File: src/rtl/id_stage_pkg.sv
// Shared decode definitions for the ID stage: datapath sizes, instruction
// field positions, the opcode set and small helpers describing which source
// registers each opcode reads.
package id_stage_pkg;

    localparam int DATA_W   = 32;
    localparam int NUM_REGS = 32;
    localparam int REG_W    = 5;
    localparam int OP_W     = 6;
    localparam int IMM_W    = 16;

    localparam int OP_LSB  = 26;
    localparam int RD_LSB  = 21;
    localparam int RS1_LSB = 16;
    localparam int RS2_LSB = 11;

    typedef enum logic [OP_W-1:0] {
        OP_ALU  = 6'd0,
        OP_ALUI = 6'd1,
        OP_LD   = 6'd2,
        OP_ST   = 6'd3,
        OP_BEQ  = 6'd4,
        OP_JMP  = 6'd5
    } opcode_e;

    // Anything outside the opcode set decodes as a NOP.
    function automatic logic isKnownOp(input logic [OP_W-1:0] op);
        return op inside {OP_ALU, OP_ALUI, OP_LD, OP_ST, OP_BEQ, OP_JMP};
    endfunction

    // JMP reads no register; every other real opcode reads rs1.
    function automatic logic usesRs1(input logic [OP_W-1:0] op);
        return op inside {OP_ALU, OP_ALUI, OP_LD, OP_ST, OP_BEQ};
    endfunction

    function automatic logic usesRs2(input logic [OP_W-1:0] op);
        return op inside {OP_ALU, OP_ST, OP_BEQ};
    endfunction

endpackage

File: src/rtl/id_stage_if.sv
// IF <-> ID link. IF (master) presents PC/IR; ID (slave) answers with the
// stall and redirect controls.
//   PC, IR                     : IF -> ID, instruction being decoded
//   IsStall, IsBranch, BranchAddr : ID -> IF, hold / redirect controls
interface id_stage_if
    import id_stage_pkg::*;
#(
    parameter int WIDTH = DATA_W
);
    logic [WIDTH-3:0] PC;
    logic [WIDTH-1:0] IR;
    logic             IsStall;
    logic             IsBranch;
    logic [WIDTH-3:0] BranchAddr;

    modport master (output PC, IR, input IsStall, IsBranch, BranchAddr);
    modport slave  (input PC, IR, output IsStall, IsBranch, BranchAddr);
endinterface

File: src/rtl/id_stage_regfile.sv
// Architectural register file: two combinational read ports, one write port.
//   raddr1_i/raddr2_i -> rdata1_o/rdata2_o : reads, r0 always returns zero
//   we_i, waddr_i, wdata_i                 : write port, commits at posedge
// A read of the register being written this cycle returns the write data so
// the decoder never sees a stale value one cycle behind WB.
module id_regfile
    import id_stage_pkg::*;
#(
    parameter int WIDTH = DATA_W,
    parameter int NREG  = NUM_REGS
) (
    input  logic             clk,
    input  logic             rst_n,
    input  logic [REG_W-1:0] raddr1_i,
    input  logic [REG_W-1:0] raddr2_i,
    output logic [WIDTH-1:0] rdata1_o,
    output logic [WIDTH-1:0] rdata2_o,
    input  logic             we_i,
    input  logic [REG_W-1:0] waddr_i,
    input  logic [WIDTH-1:0] wdata_i
);

    logic [WIDTH-1:0] regs_q [NREG];

    // Writes to r0 are dropped so r0 stays zero in storage as well.
    always_ff @(posedge clk or negedge rst_n) begin
        if (!rst_n) begin
            for (int i = 0; i < NREG; i++) begin
                regs_q[i] <= '0;
            end
        end else if (we_i && waddr_i != '0) begin
            regs_q[waddr_i] <= wdata_i;
        end
    end

    assign rdata1_o = (raddr1_i == '0)                   ? '0      :
                      (we_i && waddr_i == raddr1_i)      ? wdata_i :
                                                           regs_q[raddr1_i];
    assign rdata2_o = (raddr2_i == '0)                   ? '0      :
                      (we_i && waddr_i == raddr2_i)      ? wdata_i :
                                                           regs_q[raddr2_i];

endmodule

File: src/rtl/id_stage.sv
// Decode stage between IF and EX. Decodes IR/PC from IF, reads the register
// file, resolves BEQ/JMP and registers the ID/EX bundle.
//   clk, rst_n        : clock, asynchronous active-low reset
//   ifBus (slave)     : PC/IR in; IsStall, IsBranch, BranchAddr back to IF
//   wb_en/wb_rd/wb_data : register file write port from WB
//   mem_*             : MEM-stage ALU forwarding and pending-load status
//   ex_*              : registered ID/EX bundle (ex_valid=0 marks a bubble)
module id_stage
    import id_stage_pkg::*;
#(
    parameter int WIDTH = DATA_W,
    parameter int NREG  = NUM_REGS
) (
    input  logic              clk,
    input  logic              rst_n,
    id_stage_if.slave         ifBus,
    input  logic              wb_en,
    input  logic [REG_W-1:0]  wb_rd,
    input  logic [WIDTH-1:0]  wb_data,
    input  logic              mem_fwd_en,
    input  logic              mem_ld_pend,
    input  logic [REG_W-1:0]  mem_rd,
    input  logic [WIDTH-1:0]  mem_fwd_data,
    output logic              ex_valid,
    output logic [WIDTH-3:0]  ex_pc,
    output logic [OP_W-1:0]   ex_op,
    output logic [REG_W-1:0]  ex_rd,
    output logic [WIDTH-1:0]  ex_a,
    output logic [WIDTH-1:0]  ex_b,
    output logic [WIDTH-1:0]  ex_imm
);

    localparam logic [WIDTH-3:0] PC_STEP = 4;

    logic [OP_W-1:0]  op;
    logic [REG_W-1:0] rd, rs1, rs2;
    logic [IMM_W-1:0] imm16;
    logic [WIDTH-1:0] immExt, rs1Val, rs2Val, cmpA, cmpB;
    logic             instrValid, exWrites, loadUse, branchDep, stall, taken, branch;

    logic             started_q, started_d;
    logic             squash_q, squash_d;
    logic             exValid_q, exValid_d;
    logic [WIDTH-3:0] exPc_q, exPc_d;
    logic [OP_W-1:0]  exOp_q, exOp_d;
    logic [REG_W-1:0] exRd_q, exRd_d;
    logic [WIDTH-1:0] exA_q, exA_d, exB_q, exB_d, exImm_q, exImm_d;

    assign op     = ifBus.IR[OP_LSB +: OP_W];
    assign rd     = ifBus.IR[RD_LSB +: REG_W];
    assign rs1    = ifBus.IR[RS1_LSB +: REG_W];
    assign rs2    = ifBus.IR[RS2_LSB +: REG_W];
    assign imm16  = ifBus.IR[IMM_W-1:0];
    assign immExt = {{(WIDTH-IMM_W){imm16[IMM_W-1]}}, imm16};

    id_regfile #(.WIDTH(WIDTH), .NREG(NREG)) u_regfile (
        .clk      (clk),
        .rst_n    (rst_n),
        .raddr1_i (rs1),
        .raddr2_i (rs2),
        .rdata1_o (rs1Val),
        .rdata2_o (rs2Val),
        .we_i     (wb_en),
        .waddr_i  (wb_rd),
        .wdata_i  (wb_data)
    );

    // The branch comparator is the only consumer of MEM forwarding; EX
    // operands come straight from the register file.
    assign cmpA = (mem_fwd_en && mem_rd == rs1 && rs1 != '0) ? mem_fwd_data : rs1Val;
    assign cmpB = (mem_fwd_en && mem_rd == rs2 && rs2 != '0) ? mem_fwd_data : rs2Val;

    assign instrValid = started_q && !squash_q && isKnownOp(op);

    // A load in EX cannot feed anything yet. BEQ resolves here, so it must
    // also wait for any EX writer and for a load still pending in MEM.
    assign exWrites  = exValid_q && exRd_q != '0;
    assign loadUse   = exWrites && exOp_q == OP_LD &&
                       ((usesRs1(op) && rs1 == exRd_q) || (usesRs2(op) && rs2 == exRd_q));
    assign branchDep = (op == OP_BEQ) &&
                       ((exWrites && (rs1 == exRd_q || rs2 == exRd_q)) ||
                        (mem_ld_pend && ((rs1 == mem_rd && rs1 != '0) ||
                                         (rs2 == mem_rd && rs2 != '0))));
    assign stall  = instrValid && (loadUse || branchDep);
    assign taken  = (op == OP_JMP) || (op == OP_BEQ && cmpA == cmpB);
    assign branch = instrValid && taken && !stall;

    assign ifBus.IsStall    = stall;
    assign ifBus.IsBranch   = branch;
    assign ifBus.BranchAddr = ifBus.PC + PC_STEP + {immExt[WIDTH-5:0], 2'b00};

    // Next ID/EX bundle: only a live, unstalled instruction issues; bubbles
    // keep the previous payload. The slot after a taken branch is squashed.
    always_comb begin
        started_d = 1'b1;
        squash_d  = branch;
        exValid_d = instrValid && !stall;
        exPc_d    = exPc_q;
        exOp_d    = exOp_q;
        exRd_d    = exRd_q;
        exA_d     = exA_q;
        exB_d     = exB_q;
        exImm_d   = exImm_q;
        if (exValid_d) begin
            exPc_d  = ifBus.PC;
            exOp_d  = op;
            exRd_d  = (op == OP_ST || op == OP_BEQ) ? '0 : rd;
            exA_d   = rs1Val;
            exB_d   = rs2Val;
            exImm_d = immExt;
        end
    end

    // Pipeline state register.
    always_ff @(posedge clk or negedge rst_n) begin
        if (!rst_n) begin
            started_q <= 1'b0;
            squash_q  <= 1'b0;
            exValid_q <= 1'b0;
            exPc_q    <= '0;
            exOp_q    <= '0;
            exRd_q    <= '0;
            exA_q     <= '0;
            exB_q     <= '0;
            exImm_q   <= '0;
        end else begin
            started_q <= started_d;
            squash_q  <= squash_d;
            exValid_q <= exValid_d;
            exPc_q    <= exPc_d;
            exOp_q    <= exOp_d;
            exRd_q    <= exRd_d;
            exA_q     <= exA_d;
            exB_q     <= exB_d;
            exImm_q   <= exImm_d;
        end
    end

    assign ex_valid = exValid_q;
    assign ex_pc    = exPc_q;
    assign ex_op    = exOp_q;
    assign ex_rd    = exRd_q;
    assign ex_a     = exA_q;
    assign ex_b     = exB_q;
    assign ex_imm   = exImm_q;

endmodule

File: src/flat_wrapper.sv
// flat-port wrapper written by rule: the top's interface ports become plain ports
module id_stage_flat import id_stage_pkg::*;
#(
    parameter int WIDTH = DATA_W,
    parameter int NREG  = NUM_REGS
)
  (clk, rst_n, wb_en, wb_rd, wb_data, mem_fwd_en, mem_ld_pend, mem_rd, mem_fwd_data, ex_valid, ex_pc, ex_op, ex_rd, ex_a, ex_b, ex_imm, ifBus_PC, ifBus_IR, ifBus_IsStall, ifBus_IsBranch, ifBus_BranchAddr);
  id_stage_if #(.WIDTH(WIDTH)) ifBus_i ();
  input  logic clk;
  input  logic rst_n;
  input  logic wb_en;
  input  logic [REG_W-1:0] wb_rd;
  input  logic [WIDTH-1:0] wb_data;
  input  logic mem_fwd_en;
  input  logic mem_ld_pend;
  input  logic [REG_W-1:0] mem_rd;
  input  logic [WIDTH-1:0] mem_fwd_data;
  output logic ex_valid;
  output logic [WIDTH-3:0] ex_pc;
  output logic [OP_W-1:0] ex_op;
  output logic [REG_W-1:0] ex_rd;
  output logic [WIDTH-1:0] ex_a;
  output logic [WIDTH-1:0] ex_b;
  output logic [WIDTH-1:0] ex_imm;
  input wire logic [$bits(ifBus_i.PC)-1:0] ifBus_PC;
  input wire logic [$bits(ifBus_i.IR)-1:0] ifBus_IR;
  output wire logic [$bits(ifBus_i.IsStall)-1:0] ifBus_IsStall;
  output wire logic [$bits(ifBus_i.IsBranch)-1:0] ifBus_IsBranch;
  output wire logic [$bits(ifBus_i.BranchAddr)-1:0] ifBus_BranchAddr;
  assign ifBus_i.PC = ifBus_PC;
  assign ifBus_i.IR = ifBus_IR;
  assign ifBus_IsStall = ifBus_i.IsStall;
  assign ifBus_IsBranch = ifBus_i.IsBranch;
  assign ifBus_BranchAddr = ifBus_i.BranchAddr;
  id_stage #(.WIDTH(WIDTH), .NREG(NREG)) u_core (.clk(clk), .rst_n(rst_n), .ifBus(ifBus_i), .wb_en(wb_en), .wb_rd(wb_rd), .wb_data(wb_data), .mem_fwd_en(mem_fwd_en), .mem_ld_pend(mem_ld_pend), .mem_rd(mem_rd), .mem_fwd_data(mem_fwd_data), .ex_valid(ex_valid), .ex_pc(ex_pc), .ex_op(ex_op), .ex_rd(ex_rd), .ex_a(ex_a), .ex_b(ex_b), .ex_imm(ex_imm));
endmodule
File: config.mk
export PLATFORM = asap7
export DESIGN_NAME = id_stage_flat
export DESIGN_NICKNAME = d
export VERILOG_FILES = /design/src/rtl/id_stage_pkg.sv /design/src/rtl/id_stage_if.sv /design/src/rtl/id_stage_regfile.sv /design/src/rtl/id_stage.sv /design/src/flat_wrapper.sv
export SDC_FILE = /design/constraint.sdc
export NUM_CORES = 2
export LEC_CHECK = 0
export ABC_CLOCK_PERIOD_IN_PS = 1340
export BUFFER_PORTS_ARGS = -buffer_cell BUFx2_ASAP7_75t_R
export CORE_MARGIN = 0.5
export CORE_UTILIZATION = 37
export CORNER = WC
export DETAILED_ROUTE_END_ITERATION = 7
export PLACE_DENSITY = 0.62
export SYNTH_ARGS = -nofsm -noshare
export SYNTH_HDL_FRONTEND = slang
export SYNTH_SLANG_ARGS = --single-unit
export TNS_END_PERCENT = 30
File: constraint.sdc
# times in ps, capacitances in fF
create_clock -name clk -period 1340 [get_ports clk]
set_clock_uncertainty 20 [all_clocks]
set_input_delay 268 -clock clk [delete_from_list [all_inputs] [get_ports clk]]
set_output_delay 268 -clock clk [all_outputs]
set_load 5 [all_outputs]
==> metrics.md <==
| Metric | Value |
|---|---|
| Status | completed |
| Synth area leaders | DFFASRHQNx1 (40%), AO21x1 (12%), NOR2x1 (8.4%), OA211x2 (8.2%), NAND2x1 (6.1%) |
| Relative slew slack | 0.1018 |
| Setup ws final | approximately 4.4 ps |
| P_leak | 10660 nW |
| Final WL | 36.45 mm |
| Max-cap violations | 0 |
| Share of layout cells above drive strength 1 | 0.2612 |
| Fin crit period | 1336 ps |
| First-pass GRT wire length | approximately 50 mm |
| Die ar. | between 2000 and 3000 µm² |
| GRT Residual Overflow | 0 |
| Reg clk slew, reported paths | between 20 and 25 ps |
| CTS tree | built |
| Post-synthesis adder-cell area fraction | 0.001698 |
| Via Count | 87.97k |
| M4 routed WL | 6.570 mm |
| Post-synthesis compound-gate area fraction | 0.2779 |
| Number of buffers created by CTS | 69 |
| Cell accounting for the most synthesized area | DFFASRHQNx1 |
| Max IR drop VDD | 1.350 mV |
| Vias in the first global route | 71.84k |
| Dpl cells | between 9k and 10k |
| # rows | approximately 200 |
| Tot GR Track Use | 0.1416 |
| GP Congestion | 0.6130 |
| M2 WL | ~12 mm |
| Clock Latency Late Sink | between 100 and 150 ps |
| Main flop type after synthesis | DFFASRHQNx1 |
| Remaining DRCs | 0 |
| Initial cell density of the core | 0.3721 |
| CTS Sinks | 1116 |
| Root buffer cell | BUFx16f |
| Critical Path AT | between 1000 and 1500 ps |
| H-tree levels | 3 |
| Final hold violations | 0 |
| Yosys cell types | 49 |
| Commonest cells after routing, fill and taps aside | AO21x1 (1441), TIEHIx1 (1117), DFFASRHQNx1 (1116) |
| Final HPWL DP | 23.74 mm |
| I/O pins | between 300 and 400 |
| Crit path max fanout | 17 |
| Share of flip-flops with an asynchronous set or reset | 1.000 |
| Final Total Pwr | 2.825 mW |
| Antenna fix cells | 0 |
| CP Capture Type | primary output |
| Die Ht | 54.43 µm |
| # setup viols final | 0 |
| PwrDens | between 2000 and 2500 nW/µm² |
| Tcrit/Tclk final | 0.9967 |
| Worst slack, placed | 1.748 ps |
| Worst Hold Slack | 81.96 ps |
| XOR/XNOR share of the synthesized area | 0.01715 |
| Synthesized area | between 1000 and 1500 µm² |
| Hold/Removal Path Class | reg2reg |
| Port buffer count | a little over 300 |
| Synthesized area per cell | around 0.13 µm² |
| Synth Warn # | 1 |
| Die W | ~54 µm |
| Pin count of the biggest net entering global routing | a little over 90 |
| Syn Inst Count | 8070 |
| Critical path type | in2out |
| Placed inst area | ~1100 µm² |
| Number of synthesized register bits | 1116 |
| Largest family of logic cells by synthesized area | compound AO/OA/AOI/OAI gates |
| Routed Antenna Nets | 0 |
| Fmax | 748.7 MHz |
| Nets | 9400 |
| Core ar. | 2838 µm² |
| Average via count per standard cell | 8.881 |
| Finished Cell Area | 1171 µm² |
| WL/cell | 3.680 µm |
| Startpoint Class | input pin |
| Commonest non-fill, non-tap cell in the layout | AO21x1 |
| Layout area overhead | 10.90% |
| Slew @ Worst Pin | 287.4 ps |
| Top sig layer | M6 |
| Simple-gate area share of the yosys netlist | 0.2155 |
| CP required | 1052 ps |
| M3 WL | around 17 mm |
| Worst-case clock buffer depth | 3 |
| Fin. max-slew vios | 0 |
| Initial DRT Pass Iterations | 5 |
| Detailed Route Iter0 Violations | around 3k |
| Post-Layout Cell Count | 9905 |
| Sequential-to-total area share from yosys stat | 0.4006 |
| Yosys top cell area share | 0.4006 |
| RSZ-0062 raised after global routing | no |
## what timing repair did
| item | in CTS | in global routing |
|---|---|---|
| hold buffers | 0 | 0 |
| resized for setup | 0 | 61 |
| setup buffers | 0 | 11 |
| setup endpoints to repair | 0 | 2 |
## registers in the layout (all words and copies together), names as in the netlist
register / cells
u_core.ex_pc: 30
u_core.ex_op: 6
u_core.squash_q: 1
u_core.ex_a: 32
u_core.ex_b: 32
u_core.ex_imm: 16
u_core.started_q: 1
u_core.ex_valid: 1
u_core.u_regfile.regs_q: 992
u_core.ex_rd: 5
## logic make-up (layout without fill, tap and decap cells)
group                      count (synthesis)  in the layout
adders and majority gates                 12             12
xor gates and xnor gates                 112            112
AOI/OAI and AO/OA                       2816           2816
and+or+nand+nor                         2567           2567
buffers and inverters                   1446           1572
other                                      1           1117
DFF                                     1116           1116
## through the flow
step           TNS, ps    util
2_1_floorplan        0       -
3_3_place_gp   -0.5292  0.3978
3_5_place_dp         0  0.3978
4_1_cts              0  0.4113
5_1_grt              0  0.4127
6_report             0  0.4127
## metal layers
layer  vias up  GRT usage
M7           -          0
M6           0  0.0008344
M5          24    0.02218
M4         681    0.05704
M3        8860     0.2785
M2       49590     0.3374
M1       28810          -
## Yosys cell counts, types with 3 or more instances
master	number
AO21x1	1442
DFFASRHQNx1	1116
NOR2x1	1019
OA211x2	745
NAND2x1	739
INVx1	643
BUFx2	639
AND2x2	237
OA21x2	227
OR3x1	161
AND3x1	155
BUFx3	108
OR2x2	104
AO221x1	95
OR4x1	75
XNOR2x2	71
AO32x1	64
AOI211x1	54
OAI21x1	47
OA22x2	37
AND4x1	36
XOR2x2	31
OAI22x1	28
OR5x1	25
BUFx4f	23
BUFx6f	23
AO22x1	21
AOI21x1	14
AOI22x1	11
AND5x1	10
XNOR2x1	10
MAJx2	9
AO33x2	7
OA33x2	7
BUFx12f	6
AOI221x1	4
NOR3x1	4
AO222x2	3
AO31x2	3
FAx1	3
OA31x2	3
## path summary, 6_finish.rpt
check,from,cells past startpoint,slack [ps],end
worst max-delay path,ifBus_IR[11],15,4,ifBus_IsBranch
worst min-delay path,u_core.ex_b[17],2,82,u_core.ex_b[17]
worst max register to register,u_core.ex_rd[2],9,566,u_core.ex_pc[8]
worst min register to register,u_core.ex_b[17],2,82,u_core.ex_b[17]
max in group asynchronous,rst_n,3,759,u_core.u_regfile.regs_q[33]
min in group asynchronous,rst_n,1,125,u_core.ex_pc[0]
## final cells by class
cell class | count | area, µm²
Inverter | 647 | 28.99
Clock inverter | 27 | 3.528
Tie cell | 1117 | 48.86
Tap cell | 593 | 17.29
Multi-Input combinational cell | 5507 | 541.1
Clock buffer | 100 | 34.72
Sequential cell | 1116 | 423.1
Fill cell | 13710 | 1667
Timing Repair Buffer | 798 | 73.60
## critical path, cell delays in order
cell     delay [ps]
BUFx8            44
BUFx6f           50
AND2x2           63
BUFx12f          50
BUFx2            48
AO221x1          48
OA211x2          54
AO32x1           56
OA21x2           62
AO221x1          53
OA21x2           30
OA21x2           36
AND5x1           32
AO33x2           71
BUFx6f           36
## power breakdown
group	internal [mW]	switching, mW
Combinational	0.474	0.439
Sequential	0.956	0.176
Clock	0.465	0.304
Note: power is estimated with default switching activity, not from simulation.
